### src/rtl/fifo_wr_ctrl.sv
// Write-side frame sequencer: waits for FIFO headroom, then writes a 4-word preamble and FRAME_LEN samples.
// Define FIFO_WR_CTRL_CKSUM_EN to append a mod-2^DATA_W payload checksum word to each frame.
module fifo_wr_ctrl #(
    parameter int DATA_W     = 12,
    parameter int FRAME_LEN  = 1024,
    parameter int FIFO_DEPTH = 2048,
    parameter int LVL_W      = 12
) (
    input  logic              rx_clk_i,
    input  logic              rst_n_i,
    input  logic              en_i,
    input  logic              start_i,
    input  logic              clr_ovf_i,
    input  logic [DATA_W-1:0] smp_data_i,
    input  logic              smp_valid_i,
    input  logic              fifo_full_i,
    input  logic [LVL_W-1:0]  fifo_level_i,
    output logic              fifo_wr_en_o,
    output logic [DATA_W-1:0] fifo_wr_data_o,
    output logic              busy_o,
    output logic              done_o,
    output logic              ovf_o,
    output logic [15:0]       frame_cnt_o
);

`ifdef FIFO_WR_CTRL_CKSUM_EN
    localparam int TRAIL_WORDS = 1;
    typedef enum logic [2:0] {IDLE, WAIT_SPACE, HDR, PAYLOAD, TRAIL} state_t;
`else
    localparam int TRAIL_WORDS = 0;
    typedef enum logic [2:0] {IDLE, WAIT_SPACE, HDR, PAYLOAD} state_t;
`endif

    localparam int NEED     = FRAME_LEN + 4 + TRAIL_WORDS;
    localparam int CNT_W    = $clog2(FRAME_LEN + 2);
    localparam int LAST_INT = FRAME_LEN - 1;

    localparam logic [LVL_W:0]   DEPTH_X  = FIFO_DEPTH[LVL_W:0];
    localparam logic [LVL_W:0]   NEED_X   = NEED[LVL_W:0];
    localparam logic [CNT_W-1:0] FULL_CNT = FRAME_LEN[CNT_W-1:0];
    localparam logic [CNT_W-1:0] LAST_IDX = LAST_INT[CNT_W-1:0];

    state_t            state_q, state_d;
    logic [1:0]        hdr_cnt_q, hdr_cnt_d;
    logic [CNT_W-1:0]  pay_cnt_q, pay_cnt_d;
    logic              wr_en_q, wr_en_d;
    logic [DATA_W-1:0] wr_data_q, wr_data_d;
    logic              busy_q, busy_d;
    logic              done_q, done_d;
    logic              ovf_q, ovf_d;
    logic [15:0]       frame_cnt_q, frame_cnt_d;
`ifdef FIFO_WR_CTRL_CKSUM_EN
    logic [DATA_W-1:0] cksum_q, cksum_d;
`endif

    // One extra bit so a level above FIFO_DEPTH goes negative and never reads as space.
    logic [LVL_W:0] headroom;
    logic           space_ok;
    assign headroom = DEPTH_X - {1'b0, fifo_level_i};
    assign space_ok = !headroom[LVL_W] && (headroom >= NEED_X);

    function automatic logic [DATA_W-1:0] hdr_word(input logic [1:0] idx);
        case (idx)
            2'd0:    return DATA_W'(12'hACD);
            2'd1:    return DATA_W'(12'hFFF);
            2'd2:    return DATA_W'(12'hEBE);
            default: return DATA_W'(12'hFDC);
        endcase
    endfunction

    always_comb begin
        state_d   = state_q;
        hdr_cnt_d = hdr_cnt_q;
        pay_cnt_d = pay_cnt_q;
        wr_en_d   = 1'b0;
        wr_data_d = wr_data_q;
        done_d    = 1'b0;
        ovf_d     = ovf_q & ~clr_ovf_i;
`ifdef FIFO_WR_CTRL_CKSUM_EN
        cksum_d   = cksum_q;
`endif
        case (state_q)
            IDLE: begin
                if (start_i && en_i) begin
                    state_d   = WAIT_SPACE;
                    pay_cnt_d = '0;
`ifdef FIFO_WR_CTRL_CKSUM_EN
                    cksum_d   = '0;
`endif
                end
            end
            WAIT_SPACE: begin
                if (space_ok) begin
                    wr_en_d   = 1'b1;
                    wr_data_d = hdr_word(2'd0);
                    hdr_cnt_d = 2'd1;
                    state_d   = HDR;
                end
            end
            HDR: begin
                wr_en_d   = 1'b1;
                wr_data_d = hdr_word(hdr_cnt_q);
                hdr_cnt_d = hdr_cnt_q + 2'd1;
                if (hdr_cnt_q == 2'd3) state_d = PAYLOAD;
            end
            PAYLOAD: begin
                // A full payload count means the done cycle has passed; linger one cycle so busy drops after done.
                if (pay_cnt_q == FULL_CNT) begin
                    state_d = IDLE;
                end else if (smp_valid_i) begin
                    if (fifo_full_i) begin
                        ovf_d   = 1'b1;
                        state_d = IDLE;
                    end else begin
                        wr_en_d   = 1'b1;
                        wr_data_d = smp_data_i;
                        pay_cnt_d = pay_cnt_q + CNT_W'(1);
`ifdef FIFO_WR_CTRL_CKSUM_EN
                        cksum_d   = cksum_q + smp_data_i;
                        if (pay_cnt_q == LAST_IDX) state_d = TRAIL;
`else
                        if (pay_cnt_q == LAST_IDX) done_d = 1'b1;
`endif
                    end
                end
            end
`ifdef FIFO_WR_CTRL_CKSUM_EN
            TRAIL: begin
                if (pay_cnt_q == FULL_CNT) begin
                    wr_en_d   = 1'b1;
                    wr_data_d = cksum_q;
                    done_d    = 1'b1;
                    pay_cnt_d = pay_cnt_q + CNT_W'(1);
                end else begin
                    state_d = IDLE;
                end
            end
`endif
            default: state_d = IDLE;
        endcase
        if (done_d) ovf_d = ovf_d;
        frame_cnt_d = frame_cnt_q + {15'd0, done_d};
        busy_d      = (state_d != IDLE);
    end

    always_ff @(posedge rx_clk_i) begin
        if (!rst_n_i) begin
            state_q     <= IDLE;
            hdr_cnt_q   <= '0;
            pay_cnt_q   <= '0;
            wr_en_q     <= 1'b0;
            wr_data_q   <= '0;
            busy_q      <= 1'b0;
            done_q      <= 1'b0;
            ovf_q       <= 1'b0;
            frame_cnt_q <= '0;
`ifdef FIFO_WR_CTRL_CKSUM_EN
            cksum_q     <= '0;
`endif
        end else begin
            state_q     <= state_d;
            hdr_cnt_q   <= hdr_cnt_d;
            pay_cnt_q   <= pay_cnt_d;
            wr_en_q     <= wr_en_d;
            wr_data_q   <= wr_data_d;
            busy_q      <= busy_d;
            done_q      <= done_d;
            ovf_q       <= ovf_d;
            frame_cnt_q <= frame_cnt_d;
`ifdef FIFO_WR_CTRL_CKSUM_EN
            cksum_q     <= cksum_d;
`endif
        end
    end

    assign fifo_wr_en_o   = wr_en_q;
    assign fifo_wr_data_o = wr_data_q;
    assign busy_o         = busy_q;
    assign done_o         = done_q;
    assign ovf_o          = ovf_q;
    assign frame_cnt_o    = frame_cnt_q;

endmodule
### config.mk
export PLATFORM = ihp-sg13g2
export DESIGN_NAME = fifo_wr_ctrl
export DESIGN_NICKNAME = d
export VERILOG_FILES = /design/src/rtl/fifo_wr_ctrl.sv
export SDC_FILE = /design/constraint.sdc
export NUM_CORES = 1
export LEC_CHECK = 0
export BUFFER_PORTS_ARGS = -buffer_cell sg13g2_buf_4
export CAP_MARGIN = 0
export CELL_PAD_IN_SITES_DETAIL_PLACEMENT = 1
export CELL_PAD_IN_SITES_GLOBAL_PLACEMENT = 2
export CORE_MARGIN = 17
export CORE_UTILIZATION = 35
export CTS_BUF_LIST = sg13g2_buf_4 sg13g2_buf_8
export CTS_CLUSTER_SIZE = 5
export DETAILED_ROUTE_END_ITERATION = 8
export PLACE_DENSITY = 0.92
export REMOVE_ABC_BUFFERS = 1
export SKIP_LAST_GASP = 1
export SLEW_MARGIN = 10
export SYNTH_ARGS = -nofsm -noshare
export SYNTH_HDL_FRONTEND = slang
export SYNTH_SLANG_ARGS = --single-unit
export TNS_END_PERCENT = 20
### constraint.sdc
create_clock -name rx_clk_i -period 1.8 [get_ports rx_clk_i]
set_clock_uncertainty 0.1 [all_clocks]
set_input_delay 0 -clock rx_clk_i [delete_from_list [all_inputs] [get_ports rx_clk_i]]
set_output_delay 0 -clock rx_clk_i [all_outputs]
set_load 0.005 [all_outputs]
Word-level counts from Yosys, hierarchy flattened

Index checks and enable logic that the tools add are counted.

$add $sub $neg: 4
Multiply operators: 0
Div/mod/pow operators: 0
$lt $le $gt $ge: 1
Equality and inequality tests: 13
Shift-type cells: 0
Multiplexer cells: 34
Bitwise gates (word level): 2
Reductions and logical operators: 12

Operators with widths:

| cell                                                                | count |
|---|---|
| 2-to-1 mux 12 bit                                                   | 4 |
| 2-to-1 mux 11 bit                                                   | 4 |
| case mux 12 bit (3 select lines)                                    | 1 |
| case mux 11 bit (3 select lines)                                    | 1 |
| case mux 11 bit (2 select lines)                                    | 1 |
| 2-to-1 mux 3 bit                                                    | 6 |
| adder 16 x 1 -> 16 bit                                              | 1 |
| greater-or-equal comparator 13 x 11 -> 1 bit, second input constant | 1 |
| 2-to-1 mux 1 bit                                                    | 13 |
| subtractor 12 x 12 -> 13 bit, first input constant                  | 1 |
| case mux 3 bit (4 select lines)                                     | 1 |
| adder 11 x 1 -> 11 bit, second input constant                       | 1 |
| == test 11 x 10 -> 1 bit, second input constant                     | 1 |
| == test 11 bit, second input constant                               | 1 |
| inequality test 2 bit, second input constant                        | 5 |
| AND reduction 5 bit                                                 | 2 |
| == test 3 x 2 -> 1 bit, second input constant                       | 2 |
| nonzero test 3 bit                                                  | 2 |
| == test 2 bit, second input constant                                | 2 |
| case mux 2 bit (2 select lines)                                     | 1 |
| nonzero test 2 bit                                                  | 2 |
| == test 3 x 1 -> 1 bit, second input constant                       | 1 |
| zero test 3 bit                                                     | 1 |
| case mux 1 bit (3 select lines)                                     | 1 |
| 9 further kinds                                                     | 10 |

Flip-flop bits (word level): 48
Latch bits: 0
RAM bits: 0
ROM bits: 0
Input bits: 31
Output and inout bits: 32
Word-level logic and storage cells: 75
Memories: 0

Logic depth before layout (Yosys ltp)

Gate-level depths: netlist of the first run.

Depth in word-level cells: 7
Mapped depth: 6
Depth with buffers taken out: 5

Worst setup path after synthesis of the first run

OpenSTA, ideal clock, no wires.

Kind: flip-flop to flip-flop
Start point: reg pay_cnt_q[0]
End point: reg frame_cnt_q[11], in the netlist frame_cnt_o[11]
Library setup time: 126 ps
Data arrival time: 1153 ps
Required time: 1574 ps
Path slack: 421 ps
Stages on the path, launching flop included: 6
Path buffers: 0
Clock period less this slack: 1379 ps
Cell sequence: dfrbpq_1 > nand4_1 > nor3_2 > nand4_1 > or3_1 > a21oi_1

Cells in the longest elaborated chain, start to end: 7
Elaborated cells on any way between the ends: 8
Classes of those cells: add/sub: 1; eq/ne: 2; mux: 5

Ends and longest elaborated chain:

| element                    | RTL line | text |
|---|---|---|
| start: declaration         | 45       | `logic [CNT_W-1:0] pay_cnt_q, pay_cnt_d;` |
| start signal: assignment   | 163      | `pay_cnt_q <= pay_cnt_d;` |
| == test 11 x 10 -> 1 bit   | 122      | `if (pay_cnt_q == LAST_IDX) done_d = 1'b1;` |
| 2-to-1 mux 1 bit           | 122      |  |
| 2-to-1 mux 1 bit           | 111      | `if (fifo_full_i) begin` |
| 2-to-1 mux 1 bit           | 110      | `end else if (smp_valid_i) begin` |
| 2-to-1 mux 1 bit (*)       | 108      | `if (pay_cnt_q == FULL_CNT) begin` |
| 2-to-1 mux 1 bit (*)       | 82       | `case (state_q)` |
| adder 16 x 1 -> 16 bit (*) | 142      | `frame_cnt_d = frame_cnt_q + {15'd0, done_d};` |
| end signal: assignment     | 169      | `frame_cnt_q <= frame_cnt_d;` |
| end: declaration           | 51       | `logic [15:0] frame_cnt_q, frame_cnt_d;` |

Every way passes the cells marked *; elsewhere a longest branch is shown, timed or not.
A chain may end at the register's enable or synchronous reset.

Worst setup path after layout of the first run

Same ends and word-level chain as after synthesis.

==> results of run 1 <==
## sequential cells by signal (all words and copies together) (netlist names)
register        flops
busy_o              1
done_o              1
fifo_wr_data_o     12
fifo_wr_en_o        1
frame_cnt_o        16
hdr_cnt_q           2
ovf_o               1
pay_cnt_q          11
state_q             2
## layout by cell type (no fill, tap or decap), types with 16 or more instances in the layout
| cell type | synthesis | layout |
|---|---|---|
| a21oi_1 | 34 | 34 |
| buf_1 | 9 | 17 |
| buf_4 | 0 | 71 |
| dfrbpq_1 | 47 | 47 |
| dlygate4sd3_1 | 0 | 17 |
| inv_1 | 24 | 25 |
| nand2_1 | 17 | 17 |
| nand4_1 | 16 | 16 |
| nor2_1 | 33 | 33 |
| o21ai_1 | 27 | 27 |
| tiehi | 1 | 47 |
## cell type report
cell class	count	area share [%]
timing repair buffer	97	21.18
multi-input combinational	202	31.77
clock buffer	9	2.112
inverter	24	2.112
sequential	47	37.22
clock inverter	1	0.08800
tie	47	5.515
## metal layers
| metal | wire length [um] | GRT usage (%) | vias to the layer above |
|---|---|---|---|
| Metal5 | 0 | 0 | - |
| Metal4 | 175 | 0 | 0 |
| Metal3 | 4171 | 9.268 | 24 |
| Metal2 | 5816 | 17.85 | 998 |
| Metal1 | - | - | 1254 |
## worst max-delay path: stages (launching register included)
cell and delay (ns):
dfrbpq_1 0.24, nand4_1 0.28, nor3_2 0.23, nand4_1 0.29, or3_1 0.19, a21oi_1 0.08
## power by group
part	total (mW)	switching [mW]	internal, mW
logic	0.151	0.0671	0.0834
registers	1.44	0.00928	1.43
clock network	0.416	0.230	0.186
## per-stage QoR
stage	setup slack [ns]	hold slack (ns)	std cells
final	0.2557	0.06160	427
after floorplan	0.2554	-0.01372	320
after detailed placement	0.2695	0.09792	400
after global routing	0.09560	0.05704	427
after CTS	0.2552	0.03786	427
after global placement	0.3176	0.08808	400
## logic make-up (layout without fill, tap and decap cells)
family | count (synthesis) | count (layout) | share of synthesized area, %
other | 1 | 47 | 0.1620
AND/OR/NAND/NOR | 120 | 120 | 24.54
buffers and inverters | 34 | 131 | 4.577
AO/OA/AOI/OAI | 65 | 65 | 13.49
multiplexers | 4 | 4 | 1.620
XOR/XNOR | 13 | 13 | 4.212
flip-flops | 47 | 47 | 51.40
## worst min-delay path by stage
stage	endpoint	slack [ns]	cells after the start
final	state_q[0]	0.06	5
after global routing	state_q[0]	0.06	5
after CTS	state_q[0]	0.04	5
after detailed placement	hdr_cnt_q[0]	0.1	3
after global placement	hdr_cnt_q[0]	0.09	3
after floorplan	hdr_cnt_q[0]	-0.01	2
==> results.txt, run 1 <==
The flow ran to the end, and the final reports show no timing, DRC or antenna violations. By area the synthesized netlist is led by dfrbpq_1 (51%), a21oi_1 (6.9%), o21ai_1 (5.5%). A synthesized cell averages 15.77 um2. The maximum fanout count along the critical path is 6, and the ratio of cells with drive above 1 in the final layout is 17.56%. The synthesized netlist contains 29 unique library cells. Total via count in the routed design: 2276. Global routing used 6.522% of the available tracks. Adding up every negative setup slack in the final design gives 0 ns. Summing all multi-input logic gate instances after layout gives 0.001965 mm2. The buffer depth of the longest clock path is 2.

Entering global routing, the biggest net connects 9 pins. The share of the clock period used by the worst path after layout came out at 85.80%. For the length of the first detailed-routing pass in iterations, the log shows 4. The placeable core region came out at 0.01237 mm2. The number of nets in the final layout is 459. The tightest min-delay check is of the input port to register type.

The via count of the first global-routing pass is 2404, and the headroom to the max-slew limit is 85.30%. From left edge to right edge, the die measures 147.1 um. The logs give 2.007 mW for the post-route total power and 168 for the detailed router's first-iteration violation count. The number of cells on the worst reg-to-reg path is 5.

The number of port buffers works out to 62. In this run the post-CTS setup repair buffer count came out at 0. Number of maximum-capacitance constraint violations: 0.

The tools report the die footprint as 0.02165 mm2. The setup path with the least slack is of type register to register. The highest ir drop seen on vdd is 0.003432 V, and the summed instance area of the synthesized netlist is 0.004480 mm2.

The insertion delay of the later-clocked pin in the worst-skew pair came out at 0.23 ns. TritonCTS built the clock tree. Initial standard-cell utilization of the core: 36.23%. The sort of element at the start of the critical path is a register.

After legalization and detailed placement, the total HPWL measured 7.912 mm. In this run the cell area measured after placement is 0.005772 mm2. The number of max-fanout violations in the final report was 0; the CTS buffer count was 9. For the number of pins exceeding their max-slew limit in the final report, the log shows 0.

The first global-routing pass estimated 15.99 mm of wire. The tools report the number of H-tree branching levels as 3. From synthesis to final layout, the design area changed by 38.07%. The worst register-to-register path ends at frame_cnt_o[11]. In this run, synthesis produced a sequential element count of 47. The final non-filler cell area was 0.006185 mm2. The worst register-to-register path begins at pay_cnt_q[0]. The cell count after synthesis came out at 284. Among all cell types in the netlist, the one instantiated most often is dfrbpq_1. Routability-driven placement finished with a final weighted congestion of 0.5592. In this run the biggest area consumer among cell types represents 51.40% of the synthesized area. The detail route stage leaves a number of antenna-violating nets equal to 0. The number of antenna violations at the first check in global routing is 0. The worst register-to-register path has a setup slack of 0.26 ns.

For the utilization after layout, the log shows 50.02%. In this run the most critical hold path is launched from fifo_level_i[6]. Timing would allow up to 0.6475 GHz. For this run the aggregate overflow at the end of global routing stands at 0. Transition time at the pin with the least slew margin: 0.3686 ns. Data arrival time of the worst path: 1.54 ns. The last element of the critical path was frame_cnt_o[11].

Summing all flip-flop and latch instances after layout gives 0.002302 mm2. Summed over all cells, the static leakage comes to 379.0 nW. The design received a total of 0 well taps at floorplan. The tree is rooted in a buf_4. Setup violations remaining at the end of the flow were counted as 0. The count of antenna diodes in the layout was 0.

The areal power density over the cells works out to 324.5 mW/mm2. Setup repair after global routing left no endpoint under its margin. The routed wire length came out at 10.16 mm.

By count the netlist is led by dfrbpq_1 (47), a21oi_1 (34), nor2_1 (33), o21ai_1 (27), inv_1 (24). After synthesis, flip-flops and latches occupy 51.40% of the total area. The largest area contributor in the netlist was dfrbpq_1. In this run the count of I/O pins placed on the die edge is 63. In the routed design, unresolved DRC markers number 0.

Using the TritonRoute via totals, the vias-per-cell ratio works out to 5.330. The clock net in this run drives a total of 47 sinks. Number of warning messages in the yosys log: 1.

The y dimension of the die is 147.1 um, and the number of inserted filler cells in the final layout is 874. The dominant register cell in the synthesized netlist was dfrbpq_1. For the number of rows in the core area, the log shows 29. Capturing element type of the critical path: a register. The tools report the number of hold violations in the final report as 0. The tools report the endpoint required time on the critical path as 1.80 ns. Clock-pin slew was measured on the worst setup and hold paths at 0.05 ns. The most critical setup path has its startpoint at pay_cnt_q[0].

The number of hold buffers added after CTS was 17. Subtracting the final worst setup slack from the clock period gives 1.544 ns. The quantity of gates resized following cts is 0. After detailed routing, the average wire length per cell comes to 23.80 um.
(Power assumes the default switching activity.)
==> inputs of run 2 (changes only) <==
Settings changed: BUFFER_PORTS_ARGS -buffer_cell sg13g2_buf_4 to -buffer_cell sg13g2_buf_1.
==> results.txt, run 2 (synthesized netlist as in run 1, its figures left out) <==
The tools report the number of H-tree branching levels as 3 (unchanged). The path class of the tightest hold or removal check is input port to register. The fraction of power consumed by the clock network is 20.7% (about the same). The post-CTS repair timing setup buffer count was 0 (unchanged); the pin count of the biggest net entering global routing was 9 (unchanged). The run gives 0.5982 GHz (-7.6%) as the fmax. The logs give 2 (unchanged) for the buffer depth of the longest clock path and 0.002884 V (-16%) for the highest ir drop seen on vdd.

The category of the most critical setup path was register to register. The most common library cell in the layout ignoring fill and taps is buf_1. The logs give 0 (unchanged) for the number of maximum-capacitance constraint violations and 0.23 ns (about the same) for the insertion delay of the later-clocked pin in the worst-skew pair.

The die width is 147.1 um (unchanged), and the post-CTS clock slew at the launch and capture registers of the worst setup and hold paths is 0.05 ns (about the same). The share of the clock period used by the worst path after layout is 92.87% (+7.1 points), and the number of cells on the worst hold path is 5 (unchanged). The run gives 15.85 mm (-0.90%) as the wire length of the first global-routing pass.

For the count of antenna diodes in the layout, the log shows 0 (unchanged). Depth of the worst register-to-register path: 7 (+2). The worst setup path is launched from a register.

The areal power density over the cells was 342.6 mW/mm2 (+5.6%). Final critical path time including I/O delays and setup: 1.672 ns (+0.1273 ns). For the placeable core region, the log shows 0.01237 mm2 (unchanged). The vias per cell is 5.350 (+0.37%). Remaining antenna violation count: 0 (unchanged). The tools report the post-detailed-route DRC marker count as 0 (unchanged). For the data arrival time of the worst path, the log shows 1.69 ns (+0.15 ns). The logs give 47 (unchanged) for the number of sinks on the clock net and 63 (unchanged) for the count of pins on the block boundary. The via count of the first global-routing pass came out at 2556 (+6.3%).

The number of rows in the core area was 29 (unchanged); the y dimension of the die was 147.1 um (unchanged). The maximum fanout count along the critical path is 7 (+1), and the number of endpoints failing setup at the final stage is 0 (unchanged). For the static leakage, the log shows 392.5 nW (+3.6%).

The run gives 1.672 mW (-1.7%) as the internal power consumption. The weighted congestion reported at the end of routability-driven placement was 0.5646 (+0.97%). The library cells used most frequently in the layout, excluding fill and tap cells, are buf_1 (77), dfrbpq_1 (47), tiehi (47). The tree is rooted in a buf_4. TritonCTS built the clock tree.

The number of max-fanout violations in the final report was 0 (unchanged). For the post-layout instance count excluding filler cells, the log shows 426 (-0.23%). The tools report the HPWL reported at the end of detailed placement as 7.533 mm (-4.8%).

The run gives 6.370% (-0.15 points) as the overall track demand over capacity in global routing. For the number of nets in the final layout, the log shows 458 (-0.22%). The total via count in the routed design is 2279 (+0.13%). The ratio of cells with drive above 1 in the final layout was 3.521% (-14 points); the endpoint required time on the critical path was 1.82 ns (+0.02 ns).

The tap cell instance count is 0 (unchanged), and the transition time at the pin with the least slew margin is 0.3845 ns (+0.01596 ns). For the total placed cells including tap cells, the log shows 398 (-0.50%). The remaining global-route overflow was 0 (unchanged). CTS buffer count: 9 (unchanged). The number of hold violations in the final report is 0 (unchanged), and the die footprint is 0.02165 mm2 (unchanged).

The switching share of power was 14.98% (-0.26 points); the signed area change from the synthesized netlist to the final layout was 28.19%. The tools report the headroom to the max-slew limit as 84.66% (-0.64 points). The number of pins exceeding their max-slew limit in the final report was 0 (unchanged). The average wire per standard cell is 22.66 um (-4.8%).

Number of antenna violations at the first check in global routing: 0 (unchanged). The initial standard-cell utilization of the core came out at 36.23% (unchanged). Flip-flop count of the largest register after layout: 16 (unchanged). The worst-case setup margin in the final layout was 0.1283 ns (-0.1273 ns); the length of the first detailed-routing pass in iterations was 4 (unchanged). The number of port buffers works out to 62 (unchanged). The logs give 101 (-40%) for the detailed router's first-iteration violation count and 9.654 mm (-5.0%) for the routed wire length. The total net switching power came out at 0.2947 mW (-3.7%). The proportion of power drawn by flip-flops and latches was 73.2% (+1.4 points); the pre-CTS setup slack was 0.1843 ns (-0.08518 ns). The flow ran to the end, and the final reports show no timing, DRC or antenna violations.

The tools report the capturing element type of the critical path as a register. The part of the power in combinational logic came out at 6.1% (-1.4 points).
[run 2: power groups by stage]
stage               combinational [mW]  clock (mW)  sequential [mW]
finish                           0.120       0.407             1.44
global route                     0.136       0.466             1.44
CTS                              0.119       0.429             1.44
detailed placement              0.0972           0             1.46
global placement                0.0947           0             1.46
floorplan                       0.0475           0             1.46
[run 2: worst paths after layout]
kind	from	endpoint	slack, ns
max	pay_cnt_q[4]	fifo_wr_data_o[6]	0.13
min	fifo_level_i[10]	state_q[0]	0.02
max reg2reg	pay_cnt_q[4]	fifo_wr_data_o[6]	0.13
min reg2reg	fifo_wr_data_o[9]	fifo_wr_data_o[9]	0.20
[run 2: through the flow]
stage	hold slack [ns]	cell area [um2]	total power [mW]	util, %	TNS (ns)
after CTS	0.01051	5737	1.988	46.40	0
after global routing	0.01343	5743	2.042	46.44	-0.002539
after floorplan	-0.01372	4739	1.507	-	0
after global placement	0.1019	5307	1.553	42.92	0
after detailed placement	0.1052	5307	1.556	42.92	0
final	0.02443	5743	1.967	46.44	0
[run 2: final cells by class]
cell class / count / area [um2]
fill: 898 / 6623
clock inverter: 1 / 5.443
sequential: 47 / 2302
multi-input combinational: 202 / 1970
clock buffer: 9 / 130.6
timing repair buffer: 96 / 861.8
inverter: 24 / 130.6
tie: 47 / 341.1
[run 2: critical path, cell delays in order, from the launching register on]
cell and delay [ns]:
dfrbpq_1 0.21, nor4_1 0.17, nand4_1 0.20, and2_2 0.18, buf_1 0.14, nor3_1 0.11, nor3_1 0.06, dlygate4sd3_1 0.38
[run 2: per-layer routing]
metal	GRT usage (%)	share of wire, %	up-vias	wire length, um
Metal4	0.1061	1.4	4	135
Metal1	-	-	1250	-
Metal3	9.901	43	19	4181
Metal5	0	0.26	-	25
Metal2	16.22	55	1006	5311
[run 2: repair_timing]
| action | 4_1_cts | 5_1_grt |
|---|---|---|
| gates resized for setup | 0 | 2 |
| hold endpoints to repair | 15 | 0 |
| hold buffers | 18 | 0 |
| setup endpoints to repair | 0 | 1 |
